### config.mk
export PLATFORM = asap7
export DESIGN_NAME = apb_gpio_ctrl_flat
export DESIGN_NICKNAME = d
export VERILOG_FILES = /design/src/rtl/apb_gpio_ctrl_if.sv /design/src/rtl/apb_gpio_ctrl.sv /design/src/flat_wrapper.sv
export SDC_FILE = /design/constraint.sdc
export NUM_CORES = 1
export LEC_CHECK = 0
export ABC_AREA = 1
export BUFFER_PORTS_ARGS = -buffer_cell BUFx4_ASAP7_75t_R
export CELL_PAD_IN_SITES_DETAIL_PLACEMENT = 1
export CELL_PAD_IN_SITES_GLOBAL_PLACEMENT = 2
export CORE_MARGIN = 1.2
export CORE_UTILIZATION = 37
export CORNER = BC
export CTS_BUF_LIST = BUFx8_ASAP7_75t_R
export DETAILED_ROUTE_END_ITERATION = 16
export PLACE_DENSITY_LB_ADDON = 0.05
export SLEW_MARGIN = 10
export SYNTH_ARGS = -nofsm -noshare
export SYNTH_HDL_FRONTEND = slang
export SYNTH_SLANG_ARGS = --single-unit
export TNS_END_PERCENT = 30
### constraint.sdc
# times in ps, capacitances in fF
create_clock -name clk -period 220 [get_ports clk]
set_input_delay 55 -clock clk [delete_from_list [all_inputs] [get_ports clk]]
set_output_delay 55 -clock clk [all_outputs]
set_load 3 [all_outputs]
### src/rtl/apb_gpio_ctrl_if.sv
// APB3 bus bundle between the interconnect (master) and the GPIO sequencer (slave).
// Read data is 8 bits wide because the GPIO register file is 8 bits wide.
interface apb_gpio_ctrl_if #(
  parameter int unsigned ADDR_W = 8
) ();
  logic              psel;
  logic              penable;
  logic              pwrite;
  logic [ADDR_W-1:0] paddr;
  logic [7:0]        pwdata;
  logic [7:0]        prdata;
  logic              pready;
  logic              pslverr;

  modport master (
    output psel, penable, pwrite, paddr, pwdata,
    input  prdata, pready, pslverr
  );

  modport slave (
    input  psel, penable, pwrite, paddr, pwdata,
    output prdata, pready, pslverr
  );
endinterface

### src/rtl/apb_gpio_ctrl.sv
// APB3 slave that sequences register accesses onto the 8-bit GPIO BUSW/REGSEL bus.
// It shadows PCTL/DIR/PORT, because the GPIO read path only returns pin state.
module apb_gpio_ctrl #(
  parameter int unsigned RD_LAT = 1,
  parameter int unsigned ADDR_W = 8
) (
  input  logic            clk,
  input  logic            rst_n,
  apb_gpio_ctrl_if.slave  apb,
  output logic            gpio_busw,
  output logic [1:0]      gpio_regsel,
  output logic [7:0]      gpio_wdata,
  input  logic [7:0]      gpio_rdata,
  output logic            uart_mode
);

  localparam int unsigned CNT_W  = 3;
  localparam int unsigned DATA_W = 8;

  localparam logic [1:0] REG_PIN  = 2'b00;
  localparam logic [1:0] REG_PCTL = 2'b01;
  localparam logic [1:0] REG_DIR  = 2'b10;
  localparam logic [1:0] REG_PORT = 2'b11;

  // PCTL TX/RX enable forces these pins to outputs inside the GPIO block.
  localparam logic [DATA_W-1:0] DIR_UART = 8'h02;

  typedef enum logic [1:0] {
    IDLE    = 2'b00,
    WR      = 2'b01,
    RD_WAIT = 2'b10,
    RESP    = 2'b11
  } state_t;

  state_t state;
  state_t state_nx;

  logic [1:0]        sel_q;
  logic [DATA_W-1:0] wdata_q;
  logic [CNT_W-1:0]  cnt_q;

  logic              pctl_sh;
  logic [DATA_W-1:0] dir_sh;
  logic [DATA_W-1:0] port_sh;

  logic              setup;
  logic              addr_err;
  logic              dec_err;
  logic [1:0]        reg_sel;
  logic [DATA_W-1:0] shadow_rd;

  logic              pready_d;
  logic              pslverr_d;
  logic [DATA_W-1:0] prdata_d;
  logic              busw_d;
  logic [1:0]        regsel_d;
  logic [DATA_W-1:0] wdata_d;

  assign setup    = apb.psel & ~apb.penable;
  assign reg_sel  = apb.paddr[3:2];
  assign addr_err = (apb.paddr[ADDR_W-1:4] != '0) || (apb.paddr[1:0] != 2'b00);
  assign dec_err  = addr_err || (apb.pwrite && (reg_sel == REG_PIN));

  // Shadow read mux; PIN never reaches this path.
  always_comb begin
    shadow_rd = '0;
    case (reg_sel)
      REG_PCTL: shadow_rd = {(DATA_W-1)'(0), pctl_sh};
      REG_DIR:  shadow_rd = dir_sh;
      REG_PORT: shadow_rd = port_sh;
      default:  shadow_rd = '0;
    endcase
  end

  always_ff @(posedge clk) begin
    if (!rst_n) begin
      state <= IDLE;
    end else begin
      state <= state_nx;
    end
  end

  // Next state; dropping psel outside IDLE abandons the transfer silently.
  always_comb begin
    state_nx = state;
    case (state)
      IDLE: begin
        if (setup) begin
          if (dec_err) begin
            state_nx = RESP;
          end else if (apb.pwrite) begin
            state_nx = WR;
          end else if (reg_sel == REG_PIN) begin
            state_nx = RD_WAIT;
          end else begin
            state_nx = RESP;
          end
        end
      end
      WR: begin
        state_nx = apb.psel ? RESP : IDLE;
      end
      RD_WAIT: begin
        if (!apb.psel) begin
          state_nx = IDLE;
        end else if (cnt_q == CNT_W'(1)) begin
          state_nx = RESP;
        end
      end
      RESP: begin
        state_nx = IDLE;
      end
      default: begin
        state_nx = IDLE;
      end
    endcase
  end

  // Output values for the next cycle; every bus output is a flop.
  always_comb begin
    pready_d  = (state_nx == RESP);
    pslverr_d = 1'b0;
    prdata_d  = '0;
    busw_d    = 1'b0;
    regsel_d  = 2'b00;
    wdata_d   = '0;
    case (state)
      IDLE: begin
        if (setup) begin
          if (dec_err) begin
            pslverr_d = 1'b1;
          end else if (apb.pwrite) begin
            busw_d   = 1'b1;
            regsel_d = reg_sel;
            wdata_d  = apb.pwdata;
          end else if (reg_sel != REG_PIN) begin
            prdata_d = shadow_rd;
          end
        end
      end
      RD_WAIT: begin
        if (state_nx == RESP) begin
          prdata_d = gpio_rdata;
        end
      end
      default: begin
      end
    endcase
  end

  always_ff @(posedge clk) begin
    if (!rst_n) begin
      apb.pready  <= 1'b0;
      apb.pslverr <= 1'b0;
      apb.prdata  <= '0;
      gpio_busw   <= 1'b0;
      gpio_regsel <= 2'b00;
      gpio_wdata  <= '0;
    end else begin
      apb.pready  <= pready_d;
      apb.pslverr <= pslverr_d;
      apb.prdata  <= prdata_d;
      gpio_busw   <= busw_d;
      gpio_regsel <= regsel_d;
      gpio_wdata  <= wdata_d;
    end
  end

  // Setup-phase capture and read-latency countdown.
  always_ff @(posedge clk) begin
    if (!rst_n) begin
      sel_q   <= 2'b00;
      wdata_q <= '0;
      cnt_q   <= '0;
    end else begin
      if ((state == IDLE) && setup) begin
        sel_q   <= reg_sel;
        wdata_q <= apb.pwdata;
        cnt_q   <= CNT_W'(RD_LAT);
      end else if (state == RD_WAIT) begin
        cnt_q <= cnt_q - CNT_W'(1);
      end
    end
  end

  // Shadows commit at the end of the strobe cycle, even if the master aborts.
  always_ff @(posedge clk) begin
    if (!rst_n) begin
      pctl_sh <= 1'b0;
      dir_sh  <= '0;
      port_sh <= '0;
    end else if (state == WR) begin
      case (sel_q)
        REG_PCTL: begin
          pctl_sh <= wdata_q[0];
          if (wdata_q[0]) begin
            dir_sh <= DIR_UART;
          end
        end
        REG_DIR:  dir_sh  <= wdata_q;
        REG_PORT: port_sh <= wdata_q;
        default: begin
        end
      endcase
    end
  end

  assign uart_mode = pctl_sh;

endmodule

### src/flat_wrapper.sv
// flat-port wrapper written by rule: the top's interface ports become plain ports
module apb_gpio_ctrl_flat 
#(
  parameter int unsigned RD_LAT = 1,
  parameter int unsigned ADDR_W = 8
)
  (clk, rst_n, gpio_busw, gpio_regsel, gpio_wdata, gpio_rdata, uart_mode, apb_psel, apb_penable, apb_pwrite, apb_paddr, apb_pwdata, apb_prdata, apb_pready, apb_pslverr);
  apb_gpio_ctrl_if #(.ADDR_W(ADDR_W)) apb_i ();
  input  logic clk;
  input  logic rst_n;
  output logic gpio_busw;
  output logic [1:0] gpio_regsel;
  output logic [7:0] gpio_wdata;
  input  logic [7:0] gpio_rdata;
  output logic uart_mode;
  input wire logic [$bits(apb_i.psel)-1:0] apb_psel;
  input wire logic [$bits(apb_i.penable)-1:0] apb_penable;
  input wire logic [$bits(apb_i.pwrite)-1:0] apb_pwrite;
  input wire logic [$bits(apb_i.paddr)-1:0] apb_paddr;
  input wire logic [$bits(apb_i.pwdata)-1:0] apb_pwdata;
  output wire logic [$bits(apb_i.prdata)-1:0] apb_prdata;
  output wire logic [$bits(apb_i.pready)-1:0] apb_pready;
  output wire logic [$bits(apb_i.pslverr)-1:0] apb_pslverr;
  assign apb_i.psel = apb_psel;
  assign apb_i.penable = apb_penable;
  assign apb_i.pwrite = apb_pwrite;
  assign apb_i.paddr = apb_paddr;
  assign apb_i.pwdata = apb_pwdata;
  assign apb_prdata = apb_i.prdata;
  assign apb_pready = apb_i.pready;
  assign apb_pslverr = apb_i.pslverr;
  apb_gpio_ctrl #(.RD_LAT(RD_LAT), .ADDR_W(ADDR_W)) u_core (.clk(clk), .rst_n(rst_n), .apb(apb_i), .gpio_busw(gpio_busw), .gpio_regsel(gpio_regsel), .gpio_wdata(gpio_wdata), .gpio_rdata(gpio_rdata), .uart_mode(uart_mode));
endmodule
Word-level counts from Yosys, hierarchy flattened
Cells that the tools add are included.
{ "totals": {"input_bits": 29, "elab_cells": 72, "reg_bits": 53, "output_inout_bits": 22} }
{ "op_classes": {"bitwise_logic": 6, "n_eq_ne": 12, "addsub": 1, "reduce_logical": 18, "mux": 21} }
{ "ops": {"columns": ["cell", "n"], "rows": [
  ["$mux 8", 6],
  ["$pmux 8 s2", 2],
  ["$pmux 8 s3", 1],
  ["$eq 2x2->1 const B", 7],
  ["$mux 2", 6],
  ["$pmux 2 s4", 1],
  ["$reduce_bool 2->1", 4],
  ["$eq 2x1->1 const B", 3],
  ["$reduce_and 3->1", 2],
  ["$mux 1", 5],
  ["$not 1->1", 5],
  ["$reduce_or 5->1", 1],
  ["$logic_not 2->1", 2],
  ["$reduce_and 2->1", 2],
  ["$reduce_bool 4->1", 1],
  ["$reduce_or 4->1", 1],
  ["$eq 3x1->1 const B", 1],
  ["$sub 3x1->3 const B", 1],
  ["$logic_and 1x1->1", 2],
  ["$logic_or 1x1->1", 2],
  ["$ne 2x1->1 const B", 1],
  ["$reduce_or 2->1", 1],
  ["$and 1x1->1", 1]
]} }

Depth between registers and ports, before layout
Gate-level depths: netlist of run 1.
{ "logic_depth": {"ltp_word": 9, "mapped_depth": 9} }

Worst setup path after synthesis of run 1
No wires, ideal clock.
{ "synth_path": {"kind": "reg2reg", "startpoint": "register u_core.state[0]", "endpoint": "register, netlist name u_core.apb.prdata[1]", "n_path_buf": 2, "setup_ps": 13.3, "period_less_slack_ps": 178.9, "arrival_time_ps": 165.6, "path_stages_with_launch": 9, "setup_slack_ps": 41.1, "path_cell_list": "DFFHQNx1 BUFx6f INVx3 OR4x2 INVx3 AND3x1 BUFx6f NAND2x1 AOI21x1"} }
{ "synth_via": {"elab_chain_len": 6, "elab_cells_between_ends": 11, "classes_between": "eq/ne (4); mux (6); reduce/logical (1)"} }
{ "synth_rtl": {"columns": ["item", "line_no", "rtl"], "rows": [
  ["start: declaration", "apb_gpio_ctrl.sv:35", "state_t state;"],
  ["start signal: assignment", "apb_gpio_ctrl.sv:79", "state <= state_nx;"],
  ["$mux 2", "apb_gpio_ctrl.sv:106", "end else if (cnt_q == CNT_W'(1)) begin"],
  ["$mux 2", "apb_gpio_ctrl.sv:104", "if (!apb.psel) begin"],
  ["$pmux 2 s4", "apb_gpio_ctrl.sv:86", "case (state)"],
  ["$eq 2x2->1", "apb_gpio_ctrl.sv:142", "if (state_nx == RESP) begin"],
  ["$mux 8", "apb_gpio_ctrl.sv:142", null],
  ["$pmux 8 s2 (*)", "apb_gpio_ctrl.sv:127", "case (state)"]
]} }
Mark *: on every way between the ends. The rest lies on a longest branch, timed or not.
A chain may end at the register's enable or synchronous reset.

Final worst setup path of run 1
{ "layout_path": {"startpoint": "register u_core.state[1]", "endpoint": "register, netlist name u_core.apb.prdata[2]"} }
{ "layout_via": {"elab_chain_len": 6, "elab_cells_between_ends": 11, "classes_between": "eq/ne (4); mux (6); reduce/logical (1)"} }
{ "layout_rtl": {"columns": ["item", "line_no"], "rows": [
  ["$mux 2", "apb_gpio_ctrl.sv:106"],
  ["$mux 2", "apb_gpio_ctrl.sv:104"],
  ["$pmux 2 s4", "apb_gpio_ctrl.sv:86"],
  ["$eq 2x2->1", "apb_gpio_ctrl.sv:142"],
  ["$mux 8", "apb_gpio_ctrl.sv:142"],
  ["$pmux 8 s2 (*)", "apb_gpio_ctrl.sv:127"]
]} }
Marked as above.

==> flow_results.org, run 1 <==
** Timing
- Max-slew violation total from the final report :: 0
- The worst path in the final design needs a cycle of 194 ps, including I/O delays and setup.
- Worst-case clock skew :: between 3 and 4 ps
- Actual transition at the worst max-transition pin :: about 74 ps
- Final hold vios :: 0
- Top achievable clock speed :: around 5200 MHz
- Setup violations remaining at the end of the flow were counted as 0.
- Setup TNS :: 0 ps
- Hold timing on the final database bottoms out at a slack of around 30 ps.
- In this run the tightest slew margin relative to its limit is 0.769.
- Period Utilization, post-route :: 0.880
- Final Worst Setup Slack :: 26.4 ps
- Setup repair after global routing left no endpoint under its margin.

** Clocking
- Maximum count of clock buffers along a single path :: 2
- The H-tree generated during clock tree synthesis spans 2 levels.
- Setup Fix Bufs, Post-CTS :: 0
- # clock sinks :: 53
- Number of gates given a new drive strength after cts :: 0
- Clock latency at the later pin of the worst-skew pair :: 40 ps
- After clock tree synthesis, the clock-pin slew on the worst setup and hold paths is ~17 ps.
- Buffers inserted during clock tree synthesis total 5.
- CTS root buffer :: BUFx8_ASAP7_75t_R
- Post-cts hold buffer count :: 0
- CTS tree :: done

** Setup path
- In this run the worst path has a maximum fanout of 10.
- Worst path cell trace :: INVx2, OR4x2, INVx3, AND3x1, NAND2x1, AOI21x1
- CP startpoint kind :: flip-flop
- Data arrival time of the worst path :: approximately 220 ps
- Endpoint required time on the critical path :: approximately 250 ps
- Number of buffers and inverters on the critical path :: 2
- On the worst path, the slowest cell contributes a delay of about 44 ps.
- The worst setup path is captured at a flip-flop.
- The worst setup path is of the reg -> reg kind.
- Category of cells accounting for the largest share of critical-path delay :: simple AND/OR/NAND/NOR gates
- Slowest-stage cell, CP :: DFFHQNx1_ASAP7_75t_R

** Routing
- For this block, the via count after detailed routing is 2,261.
- Router iterations before antenna repair :: 4
- Routed wire length :: between 600 and 700 um
- After detailed routing, the number of remaining DRC violations is 0.
- First DRT Iteration DRCs :: ~120
- Post-route antenna net violation count :: 0
- Dividing the detail-routed wire length by the instance count gives 1.72 um.
- Dividing the detail-routed via count by the number of cells gives about 6.

** Placement
- Worst-case setup slack after placement :: 14.7 ps
- GP Congestion :: between 0.5 and 0.6
- Detailed placement finished with a half-perimeter wire length of between 500 and 600 um.
- Port buffering added 50 buffers.
- Including well taps, the total number of placed cells is 377.

** Pwr
- Net switching power of the design :: around 0.00019 W
- The share of total power dissipated in combinational logic is 0.111.
- Leakage power :: 26.3 nW
- Fraction of power spent switching nets :: 0.263
- Clock network power share :: 0.355
- The worst-case IR drop observed on VDD is about 4.4 mV.
- Of the total power, registers draw 0.534.
- In this run the power density over the cells is about 17,000 mW/mm^2.
- Cell internal power was estimated by the tool at ~0.00052 W.

** Floorplan
- The die is between 10 and 15 um wide.
- Effective utilization at floorplan :: 0.380
- Row generation in the floorplan step produced 35 rows.
- Area enclosed by the die boundary :: about 140 um^2
- Io pins :: between 50 and 60
- Chip Height :: between 10 and 15 um
- In this run the standard cell core region covers between 90 and 100 um^2.

** Synth
- For this run, the register share of the synthesized area comes to 0.450.
- The share of synthesized area in the top cell type comes to 0.450.
- Top cells by area, synth :: DFFHQNx1_ASAP7_75t_R, INVx1_ASAP7_75t_R, AND3x1_ASAP7_75t_R
- Most frequent cells after synthesis :: INVx1_ASAP7_75t_R, DFFHQNx1_ASAP7_75t_R, AND3x1_ASAP7_75t_R
- Counting every instance in the synthesized netlist gives 263.
- In the synthesized netlist the async set-or-reset flop fraction comes to 0.
- Count of distinct cell types in the synthesized netlist :: 23
- For this run, the number of Yosys warnings is 1.
- Syn Std Cell Area :: roughly 34 um^2
- Yosys instantiated no cell more often than INVx1_ASAP7_75t_R.
- The most used flip-flop cell after synthesis is DFFHQNx1_ASAP7_75t_R.
- Of all cell types, the one taking the most synthesized area is DFFHQNx1_ASAP7_75t_R.
- Net count after synthesis :: 292
- Synthesis inferred 53 register bits.
- Mean instance size in the synthesized netlist :: between 0.1 and 0.15 um^2

** Outcome
- Result of the run :: finished, final reports clean

** Final layout
- Antenna cells :: 0
- In the final layout, the share of cells above drive strength 1 is 0.317.
- The finished layout holds about 390 standard cells, fillers aside.
- Area added between synthesis and finish :: 22.5%
- The final layout contains 343 nets.

** Global route
- Total gr overflow :: 0
- GRT Resource Usage Total :: 0.0579
- First-pass GRT wire length :: 1100 um
- The number of global-route vias before repair was approximately 2,300.
- Pin count of the biggest net entering global routing :: 25

** Min path
- HP Class :: in -> reg

** Run
- Across the run, the number of max-cap violations was 0.
==> power by group through the flow <==
| stage | sequential [W] | clock (W) | combinational, W |
|---|---|---|---|
| after global placement | 0.000393 | 0 | 0.0000796 |
| after CTS | 0.000381 | 0.000256 | 0.0000801 |
| after detailed placement | 0.000393 | 0 | 0.0000799 |
| after global routing | 0.000380 | 0.000268 | 0.0000835 |
| after floorplan | 0.000392 | 0 | 0.0000560 |
| final | 0.000380 | 0.000253 | 0.0000790 |
==> logic make-up (layout without fill, tap and decap cells) <==
family / Yosys count / count (layout) / share of synthesized area
simple gates: 77 / 77 / 0.226
buf+inv: 71 / 123 / 0.115
compound gates: 62 / 62 / 0.208
flops: 53 / 53 / 0.450
==> worst paths after layout <==
kind,start,end,slack [ps],cells past startpoint
max reg2reg,u_core.state[1]$_SDFF_PN0_,u_core.apb.prdata[2]$_SDFF_PN0_,26,6
min reg2reg,u_core.uart_mode$_SDFFE_PN0P_,u_core.uart_mode$_SDFFE_PN0P_,50,2
min,apb_pwdata[1],u_core.gpio_wdata[1]$_SDFF_PP0_,30,2
max,u_core.state[1]$_SDFF_PN0_,u_core.apb.prdata[2]$_SDFF_PN0_,26,6
==> metal layers <==
metal / vias up / wire, um / GRT usage
M1: 955 / - / -
M2: 1191 / 283 / 0.131
M3: 91 / 292 / 0.105
M4: 24 / 63 / 0.0297
M5: 0 / 22 / 0.0184
M6: 0 / 0 / 0
M7: - / 0 / 0
==> registers in the layout, indices dropped and copies added (netlist names) <==
signal	flops
u_core.port_sh	8
u_core.apb.pslverr	1
u_core.gpio_busw	1
u_core.apb.prdata	8
u_core.apb.pready	1
u_core.uart_mode	1
u_core.dir_sh	8
u_core.wdata_q	8
u_core.state	2
u_core.gpio_wdata	8
u_core.cnt_q	3
u_core.gpio_regsel	2
u_core.sel_q	2
==> layout by cell type, fill, tap and decap left out, types with 2 or more instances in the layout <==
cell type             instances
AO22x1_ASAP7_75t_R           18
INVx3_ASAP7_75t_R             3
INVx1_ASAP7_75t_R            56
OA21x2_ASAP7_75t_R            7
BUFx3_ASAP7_75t_R             6
DFFHQNx1_ASAP7_75t_R         53
AOI21x1_ASAP7_75t_R          10
NAND3x1_ASAP7_75t_R          10
OA211x2_ASAP7_75t_R          15
AND2x2_ASAP7_75t_R            8
AND3x1_ASAP7_75t_R           27
BUFx8_ASAP7_75t_R             5
NOR3x1_ASAP7_75t_R            2
OAI21x1_ASAP7_75t_R           4
BUFx4_ASAP7_75t_R            50
AO21x1_ASAP7_75t_R            8
NOR2x1_ASAP7_75t_R           10
NAND2x1_ASAP7_75t_R          17
==> worst register-to-register path: cells and delay by family (launching register included) <==
kind,cells,stage delay [ps]
and+or+nand+nor,3,100
DFF,1,44
buffers and inverters,2,29
AOI/OAI and AO/OA,1,9
==> metrics by stage <==
step / total power [W] / area, um^2 / util
after floorplan: 0.000448 / 34.3 / -
after global placement: 0.000473 / 40.7 / 0.451
after detailed placement: 0.000473 / 40.7 / 0.451
after CTS: 0.000716 / 42.1 / 0.466
after global routing: 0.000732 / 42.1 / 0.466
final: 0.000712 / 42.1 / 0.466
==> area by class of cell <==
cell class | count | area (um^2)
clock inverters | 3 | 0.510
fillers | 609 | 48.2
flip-flops and latches | 53 | 15.5
clock buffers | 5 | 0.875
repair buffers | 56 | 5.63
multi-input cells | 139 | 14.9
well taps | 70 | 2.04
inverters | 59 | 2.65
Power figures use the tool's default switching activity.
==> run 2: changes to the inputs <==
CORE_MARGIN = 0.75   (was 1.2)
REMOVE_ABC_BUFFERS = 1   (was default)
==> flow_results.org, run 2 (synthesis results as in run 1) <==
** Placement
- The count of buffers inserted at the top-level ports came to 50 (unchanged).
- Worst-case setup slack after placement :: 15.0 ps (+0.349 ps)
- The post-DP HPWL came to 473 um (-8.5%).
- The last weighted congestion value of the routability-driven placer was 0.510 (-1.2%).

** Clocking
- Number of CTS-inserted buffers :: 5 (unchanged)
- H-tree depth reported by CTS :: 2 (unchanged)
- The tree is rooted in a BUFx8_ASAP7_75t_R.
- Number of gates given a new drive strength after cts :: 0 (unchanged)
- The hold-fix buffer count after cts is 0 (unchanged).
- The clock net sink count is 53 (unchanged).
- TritonCTS built the clock tree.
- The clock transition at the registers of the reported paths came to 15 ps (-2 ps).
- The number of setup buffers added after CTS is 0 (unchanged).
- The clock latency reported for the late side of the worst-skew pair was 37 ps (-2 ps).
- The maximum buffer depth of the clock tree is 2 (unchanged).

** Timing
- The worst setup margin was 24.2 ps (-2.22 ps).
- Final setup vio count :: 0 (unchanged)
- Setup TNS :: 0 ps (unchanged)
- Setup repair after global routing left no endpoint under its margin.
- Worst-case clock skew :: 2.32 ps (-0.831 ps)
- The time the final worst path needs with I/O delays and setup is 196 ps (+2.22 ps).
- The worst slew margin relative to its limit came to 0.761 (-0.00754).
- Actual transition at the worst max-transition pin :: 76.4 ps (+2.41 ps)
- The maximum clock frequency is 5110 MHz (-1.1%).
- The number of pins with negative max-slew slack in the final report is 0 (unchanged).
- Final hold vios :: 0 (unchanged)
- Period Utilization, post-route :: 0.890 (+0.0101)

** Min path
- The tightest min-delay check is of the in -> reg type.
- In this run the most critical hold path is launched from apb_pwdata[7].
- The worst hold path terminates at u_core.gpio_wdata[7]$_SDFF_PP0_.
- Cell depth of the worst min-delay path :: 2 (unchanged)

** Setup path
- The signal on the critical path passes through INVx2, OR4x2, INVx3, AND3x1, NAND2x1, AOI21x1.
- The maximum cell stage delay along the critical path is 44 ps (about the same).
- R2r worst-path depth :: 6 (unchanged)
- Maximum net fanout on the critical path :: 10 (unchanged)
- The register-to-register setup slack came to 24 ps (-2 ps).
- Category of cells accounting for the largest share of critical-path delay :: simple AND/OR/NAND/NOR gates
- The number of buffers and inverters on the critical path came to 2 (unchanged).
- Slowest-stage cell, CP :: DFFHQNx1_ASAP7_75t_R
- Launching point of the worst reg2reg path :: u_core.state[1]$_SDFF_PN0_
- CP startpoint kind :: flip-flop
- Startpoint-to-endpoint class of the critical path :: reg -> reg
- RR Endpoint :: u_core.apb.prdata[3]$_SDFF_PN0_
- Kind of capture point of the worst setup path :: flip-flop
- Data arrival time of the worst path :: 222 ps (about the same)
- Endpoint required time on the critical path :: 246 ps (-2 ps)

** Final layout
- Leading cell types in the layout, fill and taps excluded :: INVx1_ASAP7_75t_R, DFFHQNx1_ASAP7_75t_R, BUFx4_ASAP7_75t_R, AND3x1_ASAP7_75t_R, AO22x1_ASAP7_75t_R
- Antenna cells :: 0 (unchanged)
- The post-layout utilization of the core came to 0.461 (-0.00535).
- The number of nets at the end of the flow was 343 (unchanged).
- Area added between synthesis and finish :: 21.8%
- Share of layout cells above drive strength 1 :: 0.315 (-0.00217)
- Commonest non-fill, non-tap cell in the layout :: INVx1_ASAP7_75t_R

** Routing
- The number of detailed-routing iterations run before antenna repair is 4 (unchanged).
- Routed wire length :: 645 um (-2.6%)
- # DRC :: 0 (unchanged)
- The count of vias placed by the detailed router is 2,245 (-0.71%).
- Routed via count divided by cell count :: 5.85 (-0.45%)
- Wire per inst :: 1.68 um (-2.3%)
- Post-route antenna net violation count :: 0 (unchanged)
- First DRT Iteration DRCs :: 60 (-48%)

** Floorplan
- The horizontal die dimension was 11.1 um (-7.5%).
- The vertical die dimension was 11.1 um (-7.5%).
- The total I/O pin count came to 51 (unchanged).
- Area enclosed by the die boundary :: 124 um^2 (-14%)
- Standard cell core area :: 90.8 um^2 (+0.56%)
- The effective utilization at floorplan came to 0.378 (-0.00213).
- Number of rows in the core area :: 35 (unchanged)

** Outcome
- The run finished with clean final reports.

** Global route
- The maximum number of pins on one net before global-route repair was 25 (unchanged).
- First-pass GRT wire length :: 1070 um (-2.3%)
- Vias in the first global route :: 2,295 (-0.78%)
- The global routing usage summed across all routing layers came to 0.0678 (+0.00990).
- The residual overflow from global routing is 0 (unchanged).

** Run
- Maximum Capacitance Violations :: 0 (unchanged)

** Pwr
- The cell area power density was 16,900 mW/mm^2 (-0.18%).
- Maximum VDD drop :: 3.80 mV (-14%)
- Leakage power :: 26.3 nW (about the same)
==> run 2: cell count changes in the layout (fill, tap and decap cells not counted), sizes merged <==
cell,previous run,this run
CKINVDC,1,0
BUF,61,62
INV,61,60
==> run 2: metal layers <==
| layer | GRT usage | vias to the layer above | routed length, um |
|---|---|---|---|
| M2 | 0.158 | 1191 | 296 |
| M6 | 0 | 0 | 0 |
| M1 | - | 954 | - |
| M5 | 0.0200 | 0 | 20 |
| M3 | 0.130 | 73 | 289 |
| M7 | 0 | - | 0 |
| M4 | 0.0229 | 27 | 38 |
==> run 2: through the flow <==
step           total power (W)  instances  cell area [um^2]  hold slack (ps)
6_report              0.000706        384              41.8             32.4
5_1_grt               0.000725        384              41.8             31.5
4_1_cts               0.000713        384              41.8             31.9
3_5_place_dp          0.000474        377              40.7             49.9
3_3_place_gp          0.000473        377              40.7             48.9
2_1_floorplan         0.000439        251              33.0             47.8
==> run 2: worst register-to-register path: cells and delay by family, from the launching register on <==
family          cells  stage delay [ps]
compound gates      1                9
buf+inv             2               30
flops               1               44
simple gates        3              100
==> run 2: power by group <==
group / total [W] / switching (W) / internal, W
logic: 0.0000798 / 0.0000439 / 0.0000359
clock network: 0.000246 / 0.000119 / 0.000127
registers: 0.000381 / 0.00000663 / 0.000374
==> run 2: worst max path at each step <==
stage | startpoint | end | slack, ps | depth (start not counted)
after floorplan | apb_paddr[4] | u_core.apb.pready$_SDFF_PN0_ | 14 | 5
after global placement | apb_psel | u_core.apb.prdata[4]$_SDFF_PN0_ | 17 | 7
after detailed placement | apb_psel | u_core.apb.prdata[4]$_SDFF_PN0_ | 15 | 7
after CTS | u_core.state[1]$_SDFF_PN0_ | u_core.apb.prdata[4]$_SDFF_PN0_ | 25 | 6
after global routing | u_core.state[1]$_SDFF_PN0_ | u_core.apb.prdata[3]$_SDFF_PN0_ | 18 | 6
final | u_core.state[1]$_SDFF_PN0_ | u_core.apb.prdata[3]$_SDFF_PN0_ | 24 | 6
==> run 2: cell type report <==
type                            count  area [um^2]
Sequential cell                    53         15.5
Inverter                           59         2.65
Tap cell                           70         2.04
Clock buffer                        6         1.05
Fill cell                         608         49.0
Clock inverter                      1       0.0875
Timing Repair Buffer               56         5.63
Multi-Input combinational cell    139         14.9
